--- src/rtl/ara_pkg.sv ---
// rtl/ara_pkg.sv - shared types and helpers for the vector store commit tracker
package ara_pkg;

    // Default number of in-flight vector stores tracked by the commit stage
    localparam int unsigned VstuCommitQueueDepth = 4;

    // Index width for a table of num_idx entries; a single entry still needs one bit
    function automatic int unsigned idx_width(input int unsigned num_idx);
        return (num_idx > 1) ? $clog2(num_idx) : 1;
    endfunction

    // Per-entry status flags; the ID and burst counters sit beside this struct
    // because their widths are set by module parameters
    typedef struct packed {
        logic issue_done;
        logic err;
    } vstu_commit_entry_t;

endpackage

--- src/rtl/vstu_burst_counter.sv ---
// rtl/vstu_burst_counter.sv - saturating up-counter with synchronous clear
module vstu_burst_counter #(
    parameter int unsigned Width = 8
) (
    input  logic             clk_i,
    input  logic             rst_ni,
    input  logic             clr_i,
    input  logic             inc_i,
    output logic [Width-1:0] cnt_o
);

    // Clear wins over increment; the count holds at all-ones instead of wrapping
    always_ff @(posedge clk_i or negedge rst_ni) begin
        if (!rst_ni) begin
            cnt_o <= '0;
        end else if (clr_i) begin
            cnt_o <= '0;
        end else if (inc_i && (cnt_o != '1)) begin
            cnt_o <= cnt_o + Width'(1);
        end
    end

endmodule

--- src/rtl/vstu_commit_tracker.sv ---
// rtl/vstu_commit_tracker.sv - in-order commit tracking of vector stores against AXI B responses
module vstu_commit_tracker
    import ara_pkg::*;
#(
    parameter int unsigned NrVInsn       = 8,
    parameter int unsigned QueueDepth    = VstuCommitQueueDepth,
    parameter int unsigned BurstCntWidth = 8,
    localparam int unsigned IdW          = idx_width(NrVInsn)
) (
    input  logic               clk_i,
    input  logic               rst_ni,
    input  logic               insn_valid_i,
    input  logic [IdW-1:0]     insn_id_i,
    output logic               insn_ready_o,
    input  logic               burst_valid_i,
    output logic               burst_ready_o,
    input  logic               issue_done_i,
    input  logic               b_valid_i,
    input  logic [1:0]         b_resp_i,
    output logic               b_ready_o,
    output logic [NrVInsn-1:0] vinsn_done_o,
    output logic               store_error_o,
    output logic [IdW-1:0]     error_id_o,
    output logic               store_pending_o,
    output logic               store_complete_o
);

    localparam int unsigned          PtrW     = idx_width(QueueDepth);
    localparam int unsigned          CntW     = PtrW + 1;
    localparam logic [CntW-1:0]      DepthCnt = CntW'(QueueDepth);
    localparam logic [PtrW-1:0]      LastPnt  = PtrW'(QueueDepth - 1);
    localparam logic [BurstCntWidth-1:0] BurstMax = '1;

    vstu_commit_entry_t       entries_q [QueueDepth];
    logic [IdW-1:0]           ids_q     [QueueDepth];
    logic [BurstCntWidth-1:0] issued_cnt[QueueDepth];
    logic [BurstCntWidth-1:0] acked_cnt [QueueDepth];

    logic [PtrW-1:0] accept_pnt_q, issue_pnt_q, commit_pnt_q;
    logic [CntW-1:0] issue_cnt_q, commit_cnt_q;

    logic                     accept, burst_fire, issue_fire, b_fire;
    logic                     same_entry, retire;
    logic                     commit_done, commit_err;
    logic [BurstCntWidth-1:0] commit_issued, commit_acked;
    logic [IdW-1:0]           commit_id;
    logic [NrVInsn-1:0]       retire_onehot;
    logic [QueueDepth-1:0]    entry_clr, issued_inc, acked_inc;

    function automatic logic [PtrW-1:0] wrap_inc(input logic [PtrW-1:0] pnt);
        return (pnt == LastPnt) ? '0 : pnt + PtrW'(1);
    endfunction

    // Readies look only at registered state so valids never feed back into them
    assign insn_ready_o    = commit_cnt_q != DepthCnt;
    assign burst_ready_o   = (issue_cnt_q != '0) && (issued_cnt[issue_pnt_q] != BurstMax);
    assign b_ready_o       = (commit_cnt_q != '0) &&
                             (acked_cnt[commit_pnt_q] < issued_cnt[commit_pnt_q]);
    assign store_pending_o = commit_cnt_q != '0;

    for (genvar i = 0; i < QueueDepth; i++) begin : gen_cnt
        vstu_burst_counter #(.Width(BurstCntWidth)) i_issued (
            .clk_i  (clk_i),
            .rst_ni (rst_ni),
            .clr_i  (entry_clr[i]),
            .inc_i  (issued_inc[i]),
            .cnt_o  (issued_cnt[i])
        );
        vstu_burst_counter #(.Width(BurstCntWidth)) i_acked (
            .clk_i  (clk_i),
            .rst_ni (rst_ni),
            .clr_i  (entry_clr[i]),
            .inc_i  (acked_inc[i]),
            .cnt_o  (acked_cnt[i])
        );
    end

    // Handshakes, counter strobes and the retire decision on post-update commit-entry values
    always_comb begin
        accept     = insn_valid_i && insn_ready_o;
        burst_fire = burst_valid_i && burst_ready_o;
        issue_fire = issue_done_i && (issue_cnt_q != '0);
        b_fire     = b_valid_i && b_ready_o;

        entry_clr  = '0;
        issued_inc = '0;
        acked_inc  = '0;
        entry_clr[accept_pnt_q]  = accept;
        issued_inc[issue_pnt_q]  = burst_fire;
        acked_inc[commit_pnt_q]  = b_fire;

        // The issue head is the commit entry exactly when nothing older is still awaiting B
        same_entry    = (issue_cnt_q != '0) && (issue_pnt_q == commit_pnt_q);
        commit_issued = issued_cnt[commit_pnt_q] + BurstCntWidth'(burst_fire && same_entry);
        commit_acked  = acked_cnt[commit_pnt_q] + BurstCntWidth'(b_fire);
        commit_done   = entries_q[commit_pnt_q].issue_done || (issue_fire && same_entry);
        commit_err    = entries_q[commit_pnt_q].err || (b_fire && b_resp_i[1]);
        retire        = (commit_cnt_q != '0) && commit_done && (commit_acked == commit_issued);

        commit_id     = ids_q[commit_pnt_q];
        retire_onehot = '0;
        retire_onehot[commit_id] = 1'b1;
    end

    // Queue bookkeeping plus the registered retire/error report
    always_ff @(posedge clk_i or negedge rst_ni) begin
        if (!rst_ni) begin
            for (int i = 0; i < QueueDepth; i++) begin
                entries_q[i] <= '0;
                ids_q[i]     <= '0;
            end
            accept_pnt_q     <= '0;
            issue_pnt_q      <= '0;
            commit_pnt_q     <= '0;
            issue_cnt_q      <= '0;
            commit_cnt_q     <= '0;
            vinsn_done_o     <= '0;
            store_error_o    <= 1'b0;
            error_id_o       <= '0;
            store_complete_o <= 1'b0;
        end else begin
            // The accepted slot is always free, so it never collides with issue/commit writes
            if (accept) begin
                entries_q[accept_pnt_q] <= '0;
                ids_q[accept_pnt_q]     <= insn_id_i;
                accept_pnt_q            <= wrap_inc(accept_pnt_q);
            end
            if (issue_fire) begin
                entries_q[issue_pnt_q].issue_done <= 1'b1;
                issue_pnt_q                       <= wrap_inc(issue_pnt_q);
            end
            if (b_fire && b_resp_i[1]) begin
                entries_q[commit_pnt_q].err <= 1'b1;
            end
            if (retire) begin
                commit_pnt_q <= wrap_inc(commit_pnt_q);
            end
            issue_cnt_q  <= issue_cnt_q + CntW'(accept) - CntW'(issue_fire);
            commit_cnt_q <= commit_cnt_q + CntW'(accept) - CntW'(retire);

            vinsn_done_o     <= retire ? retire_onehot : '0;
            store_complete_o <= retire;
            store_error_o    <= retire && commit_err;
            error_id_o       <= (retire && commit_err) ? commit_id : '0;
        end
    end

endmodule

--- config.mk ---
export PLATFORM = ihp-sg13g2
export DESIGN_NAME = vstu_commit_tracker
export DESIGN_NICKNAME = d
export VERILOG_FILES = /design/src/rtl/ara_pkg.sv /design/src/rtl/vstu_burst_counter.sv /design/src/rtl/vstu_commit_tracker.sv
export SDC_FILE = /design/constraint.sdc
export NUM_CORES = 1
export LEC_CHECK = 0
export ABC_AREA = 1
export BUFFER_PORTS_ARGS = -buffer_cell sg13g2_buf_1
export CAP_MARGIN = 30
export CORE_MARGIN = 25
export CORE_UTILIZATION = 65
export CTS_CLUSTER_SIZE = 8
export DETAILED_ROUTE_END_ITERATION = 16
export HOLD_SLACK_MARGIN = 0.12
export PLACE_DENSITY_LB_ADDON = 0.15
export REMOVE_ABC_BUFFERS = 1
export SLEW_MARGIN = 20
export SYNTH_ARGS = -nofsm -noshare
export SYNTH_HDL_FRONTEND = slang
export SYNTH_SLANG_ARGS = --single-unit
--- constraint.sdc ---
create_clock -name clk_i -period 4.6 [get_ports clk_i]
set_input_delay 0.92 -clock clk_i [delete_from_list [all_inputs] [get_ports clk_i]]
set_output_delay 0.92 -clock clk_i [all_outputs]
set_load 0.01 [all_outputs]
# ---- Word level (Yosys, flattened, before mapping)
# Cells that the tools add are included.
dict set report op_classes {
  n_addsub 17
  n_lt_le_gt_ge 15
  reduce_logical 40
  mux 58
  n_eq_ne 15
  bitwise 8
}
# operator count
set ops {}
lappend ops {{$mux 8} 26}
lappend ops {{$ne 8x8->1 const B} 9}
lappend ops {{$add 8x1->8 const B} 8}
lappend ops {{$bmux 8 s2} 3}
lappend ops {{$logic_and 1x1->1} 28}
lappend ops {{$add 8x1->8} 2}
lappend ops {{$bwmux 8} 2}
lappend ops {{$reduce_bool 2->1} 8}
lappend ops {{$mux 2} 7}
lappend ops {{$and 4x4->4} 3}
lappend ops {{$bwmux 12} 1}
lappend ops {{$demux 2 s2} 3}
lappend ops {{$mux 3} 4}
lappend ops {{$ge 3x3->1 const B} 3}
lappend ops {{$lt 2x3->1 const B} 3}
lappend ops {{$lt 3x1->1 const B} 3}
lappend ops {{$not 2->3} 3}
lappend ops {{$and 8x8->8} 1}
lappend ops {{$eq 8x8->1} 1}
lappend ops {{$lt 8x8->1} 1}
lappend ops {{$not 8->8} 1}
lappend ops {{$add 2x1->2 const B} 3}
lappend ops {{$add 3x1->3} 2}
lappend ops {{$bmux 3 s2} 1}
lappend ops {{other kinds (14)} 27}
dict set report totals {
  output_inout_bits 17
  wordCells 182
  regBits 109
}

# ---- Depth between registers and ports, before layout
# Gate-level depths: netlist (run 1).
dict set report depth {
  word_depth 13
  depth_mapped 34
}

# ---- Cells and area by module
# A second synthesis (run 1) with hierarchy kept.
dict set report unflattened {
  cells_unflattened 947
  area_unflattened_um2 12541.9
}
# module seq_area_each_um2 area_per_inst_um2 cells_per_inst instances
set modules_own_cells {}
lappend modules_own_cells {vstu_burst_counter 391.9 812.9 59 8}
lappend modules_own_cells {vstu_commit_tracker 2204.5 6039.0 475 1}

# ---- Worst setup path after synthesis (run 1)
# No wires, ideal clock.
dict set report synth_timing {
  path_type {input -> register}
  from {in burst_valid_i}
  to {reg commit_cnt_q[2]}
  cell_stages 20
  path_buffers 1
  setup_slack_ns 2.102
  t_arrival_ns 2.380
  required_time_ns 4.482
  cell_sequence {inv_1 -> nor3_2 -> nand4_1 -> nor3_2 -> nand2_1 -> nand2b_1 -> nand2_1 -> nand2b_1 -> nand2_1 -> nand3_1 -> nor2_2 -> nand3_1 -> buf_4 -> nor2b_2 -> nor2b_2 -> nor2_2 -> nand2_2 -> nand2_1 -> nand2_1 -> nand2_1}
}
dict set report synth_via {
  elab_chain_cells 6
}
# element line
set synth_lines {}
lappend synth_lines {{start: declaration} vstu_commit_tracker.sv:15} ;# input logic burst_valid_i,
lappend synth_lines {{$logic_and 1x1->1} vstu_commit_tracker.sv:81} ;# burst_fire = burst_valid_i && burst_ready_o;
lappend synth_lines {{$logic_and 1x1->1} vstu_commit_tracker.sv:94} ;# commit_issued = issued_cnt[commit_pnt_q] + BurstCntWidth'(burst_fire && same_entry);
lappend synth_lines {{$add 8x1->8} vstu_commit_tracker.sv:94}
lappend synth_lines {{$eq 8x8->1} vstu_commit_tracker.sv:98} ;# retire = (commit_cnt_q != '0) && commit_done && (commit_acked == commit_issued);
lappend synth_lines {{$logic_and 1x1->1} vstu_commit_tracker.sv:98}
lappend synth_lines {{$sub 3x1->3} vstu_commit_tracker.sv:139} ;# commit_cnt_q <= commit_cnt_q + CntW'(accept) - CntW'(retire);
lappend synth_lines {{end signal: assignment} vstu_commit_tracker.sv:139}
lappend synth_lines {{end: declaration} vstu_commit_tracker.sv:40} ;# logic [CntW-1:0] issue_cnt_q, commit_cnt_q;
# No other way between the ends.
# A chain may end at the register's enable or synchronous reset.

# ---- Final worst setup path (run 1)
dict set report layout_timing {
  from {reg commit_pnt_q[1]}
  to {reg vinsn_done_o[1]}
}
dict set report layout_via {
  elab_chain_cells 11
  word_cells_on_any_way 32
  classes_between {2 x add/sub; 3 x order compare; 2 x eq/ne; 15 x mux; 1 x bitwise; 9 x reduce/logical}
}
# element line
set layout_lines {}
lappend layout_lines {{start: declaration} vstu_commit_tracker.sv:39} ;# logic [PtrW-1:0] accept_pnt_q, issue_pnt_q, commit_pnt_q;
lappend layout_lines {{start signal: assignment} vstu_commit_tracker.sv:136} ;# commit_pnt_q <= wrap_inc(commit_pnt_q);
lappend layout_lines {{$not 2->3 (not written as such)} --}
lappend layout_lines {{$bmux 8 s2 (on tied branches)} {vstu_commit_tracker.sv:58, vstu_commit_tracker.sv:95, vstu_commit_tracker.sv:94}}
lappend layout_lines {{$mux 8 (on tied branches) (2 in a row)} {vstu_commit_tracker.sv:58, vstu_commit_tracker.sv:95, vstu_commit_tracker.sv:94}}
lappend layout_lines {{$lt 8x8->1} vstu_commit_tracker.sv:58} ;# (acked_cnt[commit_pnt_q] < issued_cnt[commit_pnt_q]);
lappend layout_lines {{$logic_and 1x1->1} vstu_commit_tracker.sv:57} ;# assign b_ready_o = (commit_cnt_q != '0) &&
lappend layout_lines {{$logic_and 1x1->1} vstu_commit_tracker.sv:83} ;# b_fire = b_valid_i && b_ready_o;
lappend layout_lines {{$add 8x1->8} vstu_commit_tracker.sv:95} ;# commit_acked = acked_cnt[commit_pnt_q] + BurstCntWidth'(b_fire);
lappend layout_lines {{$eq 8x8->1} vstu_commit_tracker.sv:98}
lappend layout_lines {{$logic_and 1x1->1 *} vstu_commit_tracker.sv:98}
lappend layout_lines {{named net retire} vstu_commit_tracker.sv:43} ;# logic same_entry, retire;
lappend layout_lines {{$mux 8 *} vstu_commit_tracker.sv:141} ;# vinsn_done_o <= retire ? retire_onehot : '0;
lappend layout_lines {{end signal: assignment} vstu_commit_tracker.sv:141}
lappend layout_lines {{end: declaration} vstu_commit_tracker.sv:21} ;# output logic [NrVInsn-1:0] vinsn_done_o,
# The timed path passes the listed nets; every way through them passes the cells marked *. The select of a mux whose other input is x is not followed.

==> out/qor.log, run 1 <==
[outcome] outcome complete, but fails checks
[outcome] violations in the final reports max-fanout violations
[cts] number of buffers inserted during clock tree synthesis 17
[yosys] Post-synth top cells sg13g2_nor2_1 (135), sg13g2_nand2_1 (120), sg13g2_dfrbpq_1 (109), sg13g2_inv_1 (94), sg13g2_nor3_1 (60)
[floorplan] Core Box Area 16,780 um^2
[drt] number of detailed-route iterations in the first pass 4
[drt] via density per instance 6.326
[drt] Antenna Violating Nets Remaining 0
[timing] max-slew violations 0
[yosys] top area cells in the synthesized netlist sg13g2_dfrbpq_1 (48%), sg13g2_nor2_1 (8.8%), sg13g2_nand2_1 (7.8%)
[floorplan] Die Height 181.1 um
[grt] pin count of the biggest net entering global routing 17
[setup_path] worst reg2reg startpoint commit_pnt_q[1]
[timing] slew at the pin closest to its max-slew limit 0.6583 ns
[setup_path] slack of the worst reg-to-reg path 1.06 ns
[cts] worst skew pair latency 0.34 ns
[pwr] leakage power summed over all cells 367.7 nW
[yosys] Post-Syn Area per Cell 14.13 um^2
[yosys] Synth Warn # 1
[yosys] unique cell type count in the Yosys netlist 30
[cts] cell at the root of the clock tree sg13g2_buf_4
[grt] GRT Resource Usage Total 8.645%
[setup_path] capturing element of the worst setup path vinsn_done_o[1]
[cells_and_area] share of post-route cells with drive strength above 1 7.656%
[drt] vias after detailed routing 5,371
[setup_path] Worst Setup Path Type reg -> reg
[cts] clock transition at the registers of the reported paths 0.04 ns
[setup_path] CP delay by family, top simple AND/OR/NAND/NOR gates
[yosys] sequential fraction of the synthesis area 47.78%
[place] count of buffers inserted at the top-level ports 26
[cts] quantity of hold-fixing buffers added after cts 0
[timing] relative slew slack 73.74%
[timing] setup repair after global routing missed its margin no
[cts] post_cts resized 0
[grt] initial antenna violation count 0
[cells_and_area] final design utilization 69.66%
[grt] wire length of the first global-routing pass 33,830 um
[floorplan] placement row count 34
[place] last weighted congestion value of the routability-driven placer 0.4658
[setup_path] endpoint kind of the worst setup timing path flop
[cts] CTS H-tree depth 4
[drt] mean routed wirelength per cell 24.35 um
[setup_path] type of element launching the critical path flop
[setup_path] slowest library cell on the worst path sg13g2_dfrbpq_1
[timing] hold slack 0.2958 ns
[pwr] worst supply voltage drop on vdd 4034 uV
[cells_and_area] number of nets at the end of the flow 859
[setup_path] endpoint of the worst-slack reg-to-reg timing path vinsn_done_o[1]
[timing] Clock Skew 0.004077 ns
[yosys] post-synth design cell area 11,180 um^2
[setup_path] critical path launch point commit_pnt_q[1]
[floorplan] IO Count 28
[yosys] number of storage elements in the synthesis netlist 109
[cells_and_area] Inserted Diodes 0
[drt] routed wire length on Metal3 8574 um
[cts] TritonCTS clock tree done
[floorplan] initial core utilization 66.61%
[run] max-cap viol count 0
[yosys] predominant post-synthesis flop cell sg13g2_dfrbpq_1
[timing] max-fanout violation count 1
[hold_path] number of stages on the worst hold path 2
[cts] number of buffers on the longest clock path 2
[setup_path] top fanout value on the critical path 8
[floorplan] Chip Width 181.1 um
[setup_path] most frequent cell on the critical path sg13g2_nand2_2
[yosys] post-synthesis instance total 791
[setup_path] Max stage delay on crit path 0.33 ns
[drt] Residual DRC 0
[cts] post-CTS setup-driven buffer insertion count 0
[pwr] power density of the placed cells 285.6 nW/um^2
[timing] final critical path time including I/O delays and setup 3.542 ns
[floorplan] die area 32,810 um^2
[place] HPWL reported at the end of detailed placement 16,340 um
[timing] number of hold violations in the final report 0
[setup_path] required time worst endpoint 4.81 ns
[setup_path] WP depth 25
[setup_path] Crit path buffers/inverters 6
[floorplan] number of tapcells 0
[timing] share of the clock period used by the worst path after layout 76.99%
[timing] sum of negative setup slack 0 ns
[cts] sink count of the clock tree 109
[cells_and_area] post-synthesis to final-layout area growth 4.578%
[drt] wire length reported by the detailed router 20,670 um
[drt] drt first-iter violations 347
[hold_path] type of the most critical hold path reg -> reg
[drt] Metal2 wire length 10,900 um
[drt] Metal4 Routed Length 1187 um
[grt] vias in the first global route 5,359
[timing] total of endpoints with negative setup slack in the final report 0
[yosys] largest area contributor in the synthesized netlist sg13g2_dfrbpq_1
[yosys] most common cell in the synthesized netlist sg13g2_nor2_1
[yosys] post-synth top area share 47.78%
[timing] FMAX 282.4 MHz
[setup_path] Register-to-Register Path Depth 25
[grt] GRT overflow 0
[setup_path] worst endpoint data arrival time 3.75 ns
## layout by cell type, fill, tap and decap left out
cell type	count
sg13g2_nor2_1	135
sg13g2_nand2_1	120
sg13g2_dfrbpq_1	109
sg13g2_inv_1	97
sg13g2_buf_1	64
sg13g2_nor3_1	60
sg13g2_a21oi_1	36
sg13g2_o21ai_1	32
sg13g2_nand3_1	29
sg13g2_nor2b_1	27
sg13g2_a22oi_1	24
sg13g2_nand2_2	16
sg13g2_xnor2_1	16
sg13g2_buf_8	16
sg13g2_nor2_2	14
sg13g2_nand4_1	10
sg13g2_xor2_1	8
sg13g2_inv_4	5
sg13g2_and2_1	5
sg13g2_inv_2	4
sg13g2_nand2b_1	4
sg13g2_nor3_2	4
sg13g2_a221oi_1	3
sg13g2_and3_1	3
sg13g2_a21oi_2	2
sg13g2_nor4_1	2
sg13g2_nor2b_2	2
sg13g2_and2_2	1
sg13g2_buf_4	1
## metrics by stage
stage                     area [um^2]  worst slack [ns]  cells  power [mW]
after floorplan                 10820             1.838    765       2.505
after global placement          11280             1.214    829       2.794
after detailed placement        11280             1.126    829       2.835
after CTS                       11690             1.110    849       3.337
after global routing            11690            0.7076    849       3.520
final                           11690             1.058    849       3.338
## final cells by class
class / count / area [um^2]
Sequential cell: 109 / 5340
Fill cell: 845 / 5091
Multi-Input combinational cell: 553 / 4881
Inverter: 103 / 595.1
Timing Repair Buffer: 64 / 464.5
Clock buffer: 17 / 391.9
Clock inverter: 3 / 16.33
## registers in the layout (all words and copies together) (netlist names)
register and flops:
store_error_o 1, ids_q 12, commit_cnt_q 3, vinsn_done_o 8, gen_cnt.i_acked.cnt_o 32, entries_q 8
error_id_o 3, store_complete_o 1, accept_pnt_q 2, gen_cnt.i_issued.cnt_o 32, commit_pnt_q 2, issue_cnt_q 3
issue_pnt_q 2
## layer usage
metal,up-vias,global-route usage [%],part of all wire [%]
Metal5,-,0,0.048
Metal2,2428,22.52,53
Metal4,4,0.2013,5.7
Metal1,2742,-,-
Metal3,197,12.95,41
## power by group
group          internal (mW)  switching, mW
registers               1.65          0.120
clock network          0.265          0.234
logic                  0.366          0.701
total                   2.28           1.06
## how the worst min path moves through the flow
stage,startpoint,end
after floorplan,gen_cnt[1].i_acked.cnt_o[0],gen_cnt[1].i_acked.cnt_o[0]
after CTS,entries_q[3],entries_q[3]
after detailed placement,entries_q[7],entries_q[7]
final,ids_q[0],ids_q[0]
after global placement,gen_cnt[1].i_acked.cnt_o[0],gen_cnt[1].i_acked.cnt_o[0]
after global routing,ids_q[6],ids_q[6]
## tightest hold or removal path, delay by kind of cell (launching register included)
family	cells	cell delay [ns]
AO/OA/AOI/OAI	1	0.04
flip-flops	1	0.18
AND/OR/NAND/NOR	1	0.04
## kinds of logic after synthesis
| kind of cell | after synthesis | synth area share (%) |
|---|---|---|
| simple gates | 432 | 32.05 |
| buf+inv | 129 | 8.556 |
| flops | 109 | 47.78 |
| compound gates | 97 | 8.499 |
| xor+xnor | 24 | 3.117 |
No activity file was read; power rests on OpenSTA's default activity.
==> run 2, diff against run 1 <==
ABC_AREA = 0   (was 1)
CORE_UTILIZATION = 61   (was 65)
clock period = 3.59 ns   (was 4.6 ns; I/O delays follow)
==> run 2 against run 1 <==
The run still ends with max-fanout violations unresolved. Global-route usage shrank 1.4 points. Total power fell by 8.9%. Via count shrank 19%. Cell count shrank 23%. Combinational power decreased by 53%. Utilization fell by 4.6 points. Largest power group unchanged.
==> out/qor.log, run 2 <==
[outcome] outcome complete, but fails checks
[outcome] violations in the final reports max-fanout violations
[grt] wire length of the first global-routing pass 28,650 um [-15%]
[timing] number of hold violations in the final report 0 [unchanged]
[floorplan] IO Count 28 [unchanged]
[grt] GRT Resource Usage Total 7.240% [-1.4 points]
[timing] total of endpoints with negative setup slack in the final report 0 [unchanged]
[cells_and_area] post-synthesis to final-layout area growth 4.560% [about the same]
[setup_path] slowest library cell on the worst path sg13g2_dfrbpq_1
[drt] Metal2 wire length 9714 um [-11%]
[cells_and_area] final cell count without fillers 655 [-23%]
[cts] worst skew pair latency 0.33 ns [about the same]
[cells_and_area] share of post-route cells with drive strength above 1 4.122% [-3.5 points]
[timing] final critical path time including I/O delays and setup 3.085 ns
[yosys] largest area contributor in the synthesized netlist sg13g2_dfrbpq_1
[yosys] Synth Warn # 1 [unchanged]
[drt] via density per instance 6.644 [+5.0%]
[setup_path] worst endpoint data arrival time 2.37 ns [-1.38 ns]
[grt] GRT overflow 0 [unchanged]
[cells_and_area] Multi-input gate area 5086 um^2 [+4.2%]
[cts] TritonCTS clock tree done
[cts] clock transition at the registers of the reported paths 0.04 ns [about the same]
[floorplan] Chip Width 184.4 um [+1.8%]
[place] HPWL reported at the end of detailed placement 13,870 um [-15%]
[floorplan] number of tapcells 0 [unchanged]
[drt] wire length reported by the detailed router 17,700 um [-14%]
[pwr] power after layout 3.042 mW [-8.9%]
[cells_and_area] Inserted Diodes 0 [unchanged]
[cts] post-CTS setup-driven buffer insertion count 0 [unchanged]
[cells_and_area] sequential cell area 5340 um^2 [unchanged]
[hold_path] type of the most critical hold path reg -> reg
[grt] vias in the first global route 4,370 [-18%]
[drt] Metal4 Routed Length 420 um [-65%]
[cells_and_area] leading cell type in the layout, fill and taps excluded sg13g2_dfrbpq_1
[setup_path] endpoint kind of the worst setup timing path output port
[yosys] share of synthesized area spent on multiplexers 10.88% [+11 points]
[yosys] most common cell in the synthesized netlist sg13g2_dfrbpq_1
[timing] FMAX 324.1 MHz
[timing] max-fanout violation count 1 [unchanged]
[setup_path] cell-by-cell listing of the critical path buf_1 -> mux4_1 -> nor2b_2 -> a221oi_1 -> a221oi_1 -> or2_1 -> inv_1 -> nor3_1 -> buf_1
[yosys] post-synthesis instance total 605 [-24%]
[timing] max-slew violations 0 [unchanged]
[grt] pin count of the biggest net entering global routing 17 [unchanged]
[setup_path] required time worst endpoint 2.87 ns [-1.94 ns]
[drt] drt first-iter violations 239 [-31%]
[setup_path] Max stage delay on crit path 0.35 ns [+0.02 ns]
[timing] sum of negative setup slack 0 ns [unchanged]
[yosys] unique cell type count in the Yosys netlist 37 [+23%]
[yosys] predominant post-synthesis flop cell sg13g2_dfrbpq_1
[yosys] number of storage elements in the synthesis netlist 109 [unchanged]
[cts] quantity of hold-fixing buffers added after cts 0 [unchanged]
[setup_path] Worst Setup Path Type reg -> out
[floorplan] initial core utilization 62.21% [-4.4 points]
[pwr] worst supply voltage drop on vdd 2431 uV [-40%]
[timing] share of the clock period used by the worst path after layout 85.93%
[floorplan] Core Box Area 17,720 um^2 [+5.6%]
[pwr] leakage power summed over all cells 446.8 nW [+22%]
[floorplan] Die Height 184.4 um [+1.8%]
[cts] sink count of the clock tree 109 [unchanged]
[yosys] share of the synthesized netlist area taken by xor and xnor gates 10.54% [+7.4 points]
[cts] number of buffers inserted during clock tree synthesis 17 [unchanged]
[timing] setup repair after global routing missed its margin no
[yosys] Post-synth top cells sg13g2_dfrbpq_1 (109), sg13g2_nor2_1 (75), sg13g2_xnor2_1 (45), sg13g2_nand2_1 (37)
[drt] Residual DRC 0 [unchanged]
[drt] Antenna Violating Nets Remaining 0 [unchanged]
[place] count of buffers inserted at the top-level ports 26 [unchanged]
[setup_path] Crit path buffers/inverters 3 [-3]
[drt] mean routed wirelength per cell 27.02 um [+11%]
[floorplan] placement row count 35 [+2.9%]
[drt] routed wire length on Metal3 7567 um [-12%]
[yosys] post-synth top area share 48.44% [+0.67 points]
[timing] Clock Skew 0.006230 ns [+0.002153 ns]
[yosys] main combinational cell family by area after synthesis simple AND/OR/NAND/NOR gates
[setup_path] type of element launching the critical path flop
[cells_and_area] Largest regs gen_cnt.i_acked.cnt_o x32, gen_cnt.i_issued.cnt_o x32, ids_q x12
[run] max-cap viol count 0 [unchanged]
[cells_and_area] number of nets at the end of the flow 665 [-23%]
[drt] number of detailed-route iterations in the first pass 4 [unchanged]
[place] last weighted congestion value of the routability-driven placer 0.4959 [+6.5%]
[cts] number of buffers on the longest clock path 2 [unchanged]
[setup_path] CP delay by family, top buffers and inverters
[yosys] post-synth design cell area 11,020 um^2 [-1.4%]
[cells_and_area] final design utilization 65.05% [-4.6 points]
[drt] vias after detailed routing 4,352 [-19%]
[timing] slew at the pin closest to its max-slew limit 0.4885 ns [-0.1698 ns]
[floorplan] die area 34,010 um^2 [+3.7%]
[timing] setup ws final 0.5050 ns [-0.5533 ns]
[timing] relative slew slack 80.52% [+6.8 points]
[cts] cell at the root of the clock tree sg13g2_buf_4
[cts] CTS H-tree depth 4 [unchanged]
[yosys] compound-gate portion of the synthesized area 3.917% [-4.6 points]
[yosys] area fraction in and, or, nand and nor cells after synthesis 20.81% [-11 points]
[yosys] top area cells in the synthesized netlist sg13g2_dfrbpq_1 (48%), sg13g2_mux4_1 (7.3%), sg13g2_xnor2_1 (5.9%)
[grt] initial antenna violation count 0 [unchanged]
[yosys] Post-Syn Area per Cell 18.22 um^2 [+29%]
[place] cell count after placement 635 [-23%]
[pwr] power density of the placed cells 263.9 nW/um^2 [-7.6%]
[cts] post_cts resized 0 [unchanged]
[yosys] sequential fraction of the synthesis area 48.44% [+0.67 points]
[setup_path] top fanout value on the critical path 8 [unchanged]
[place] minimum setup slack after placement 0.6365 ns [-0.4896 ns]
[cells_and_area] most frequent cells in the layout sg13g2_dfrbpq_1 (109), sg13g2_nor2_1 (75), sg13g2_buf_1 (68)
[cells_and_area] fill cell count 843 [-0.24%]
-- run 2: cell types whose count changed in the layout (fill, tap and decap cells not counted), sizes merged, moves of 21 or more --
cell | before | now
inv | 106 | 39
nor2 | 149 | 77
a22oi | 24 | 3
xor2 | 8 | 35
mux2 | 0 | 22
nor3 | 64 | 21
nand2 | 136 | 37
mux4 | 0 | 21
xnor2 | 16 | 45
-- run 2: per-stage QoR --
step	cell area, um^2	hold WS, ns
3_5_place_dp	11120	0.2881
4_1_cts	11530	0.2984
5_1_grt	11530	0.3151
3_3_place_gp	11120	0.2821
6_report	11530	0.2950
2_1_floorplan	10620	0.2613
-- run 2: final cells by class --
cell class,instances,area share [%]
clock buffer,17,3.400
timing repair buffer,68,4.282
sequential,109,46.33
clock inverter,3,0.1417
inverter,36,1.716
multi-input combinational,422,44.13
-- run 2: path summary, 6_finish.rpt --
check / startpoint / to / slack (ns) / cells past startpoint
setup / recovery: commit_pnt_q[0] / b_ready_o / 0.50 / 9
hold / removal: entries_q[3] / entries_q[3] / 0.30 / 2
setup reg to reg: commit_pnt_q[0] / vinsn_done_o[5] / 0.60 / 13
hold reg to reg: entries_q[3] / entries_q[3] / 0.30 / 2
max in group asynchronous: rst_ni / issue_cnt_q[2] / 2.13 / 5
min in group asynchronous: rst_ni / gen_cnt[2].i_acked.cnt_o[6] / 0.67 / 1
-- run 2: power by group --
| part | switching, mW | internal, mW |
|---|---|---|
| Combinational | 0.277 | 0.229 |
| Clock | 0.281 | 0.339 |
| Sequential | 0.104 | 1.81 |
| Total | 0.661 | 2.38 |
-- run 2: cells by family after synthesis --
family,count (synthesis)
buffers and inverters,74
multiplexers,43
AO/OA/AOI/OAI,43
XOR/XNOR,80
flip-flops,109
AND/OR/NAND/NOR,256
-- run 2: per-layer routing --
metal   track usage (%)  vias up  part of all wire [%]
Metal1                -     2265                     -
Metal2            18.80     2009                    55
Metal5                0        -                     0
Metal3            11.03       78                    43
Metal4                0        0                   2.4
-- run 2: worst register-to-register path, delay by kind of cell, from the launching register on --
family / cells / stage delay (ns)
mux: 2 / 0.29
simple gates: 5 / 1.05
compound gates: 1 / 0.08
buf+inv: 4 / 0.93
flops: 1 / 0.35
xor+xnor: 1 / 0.13
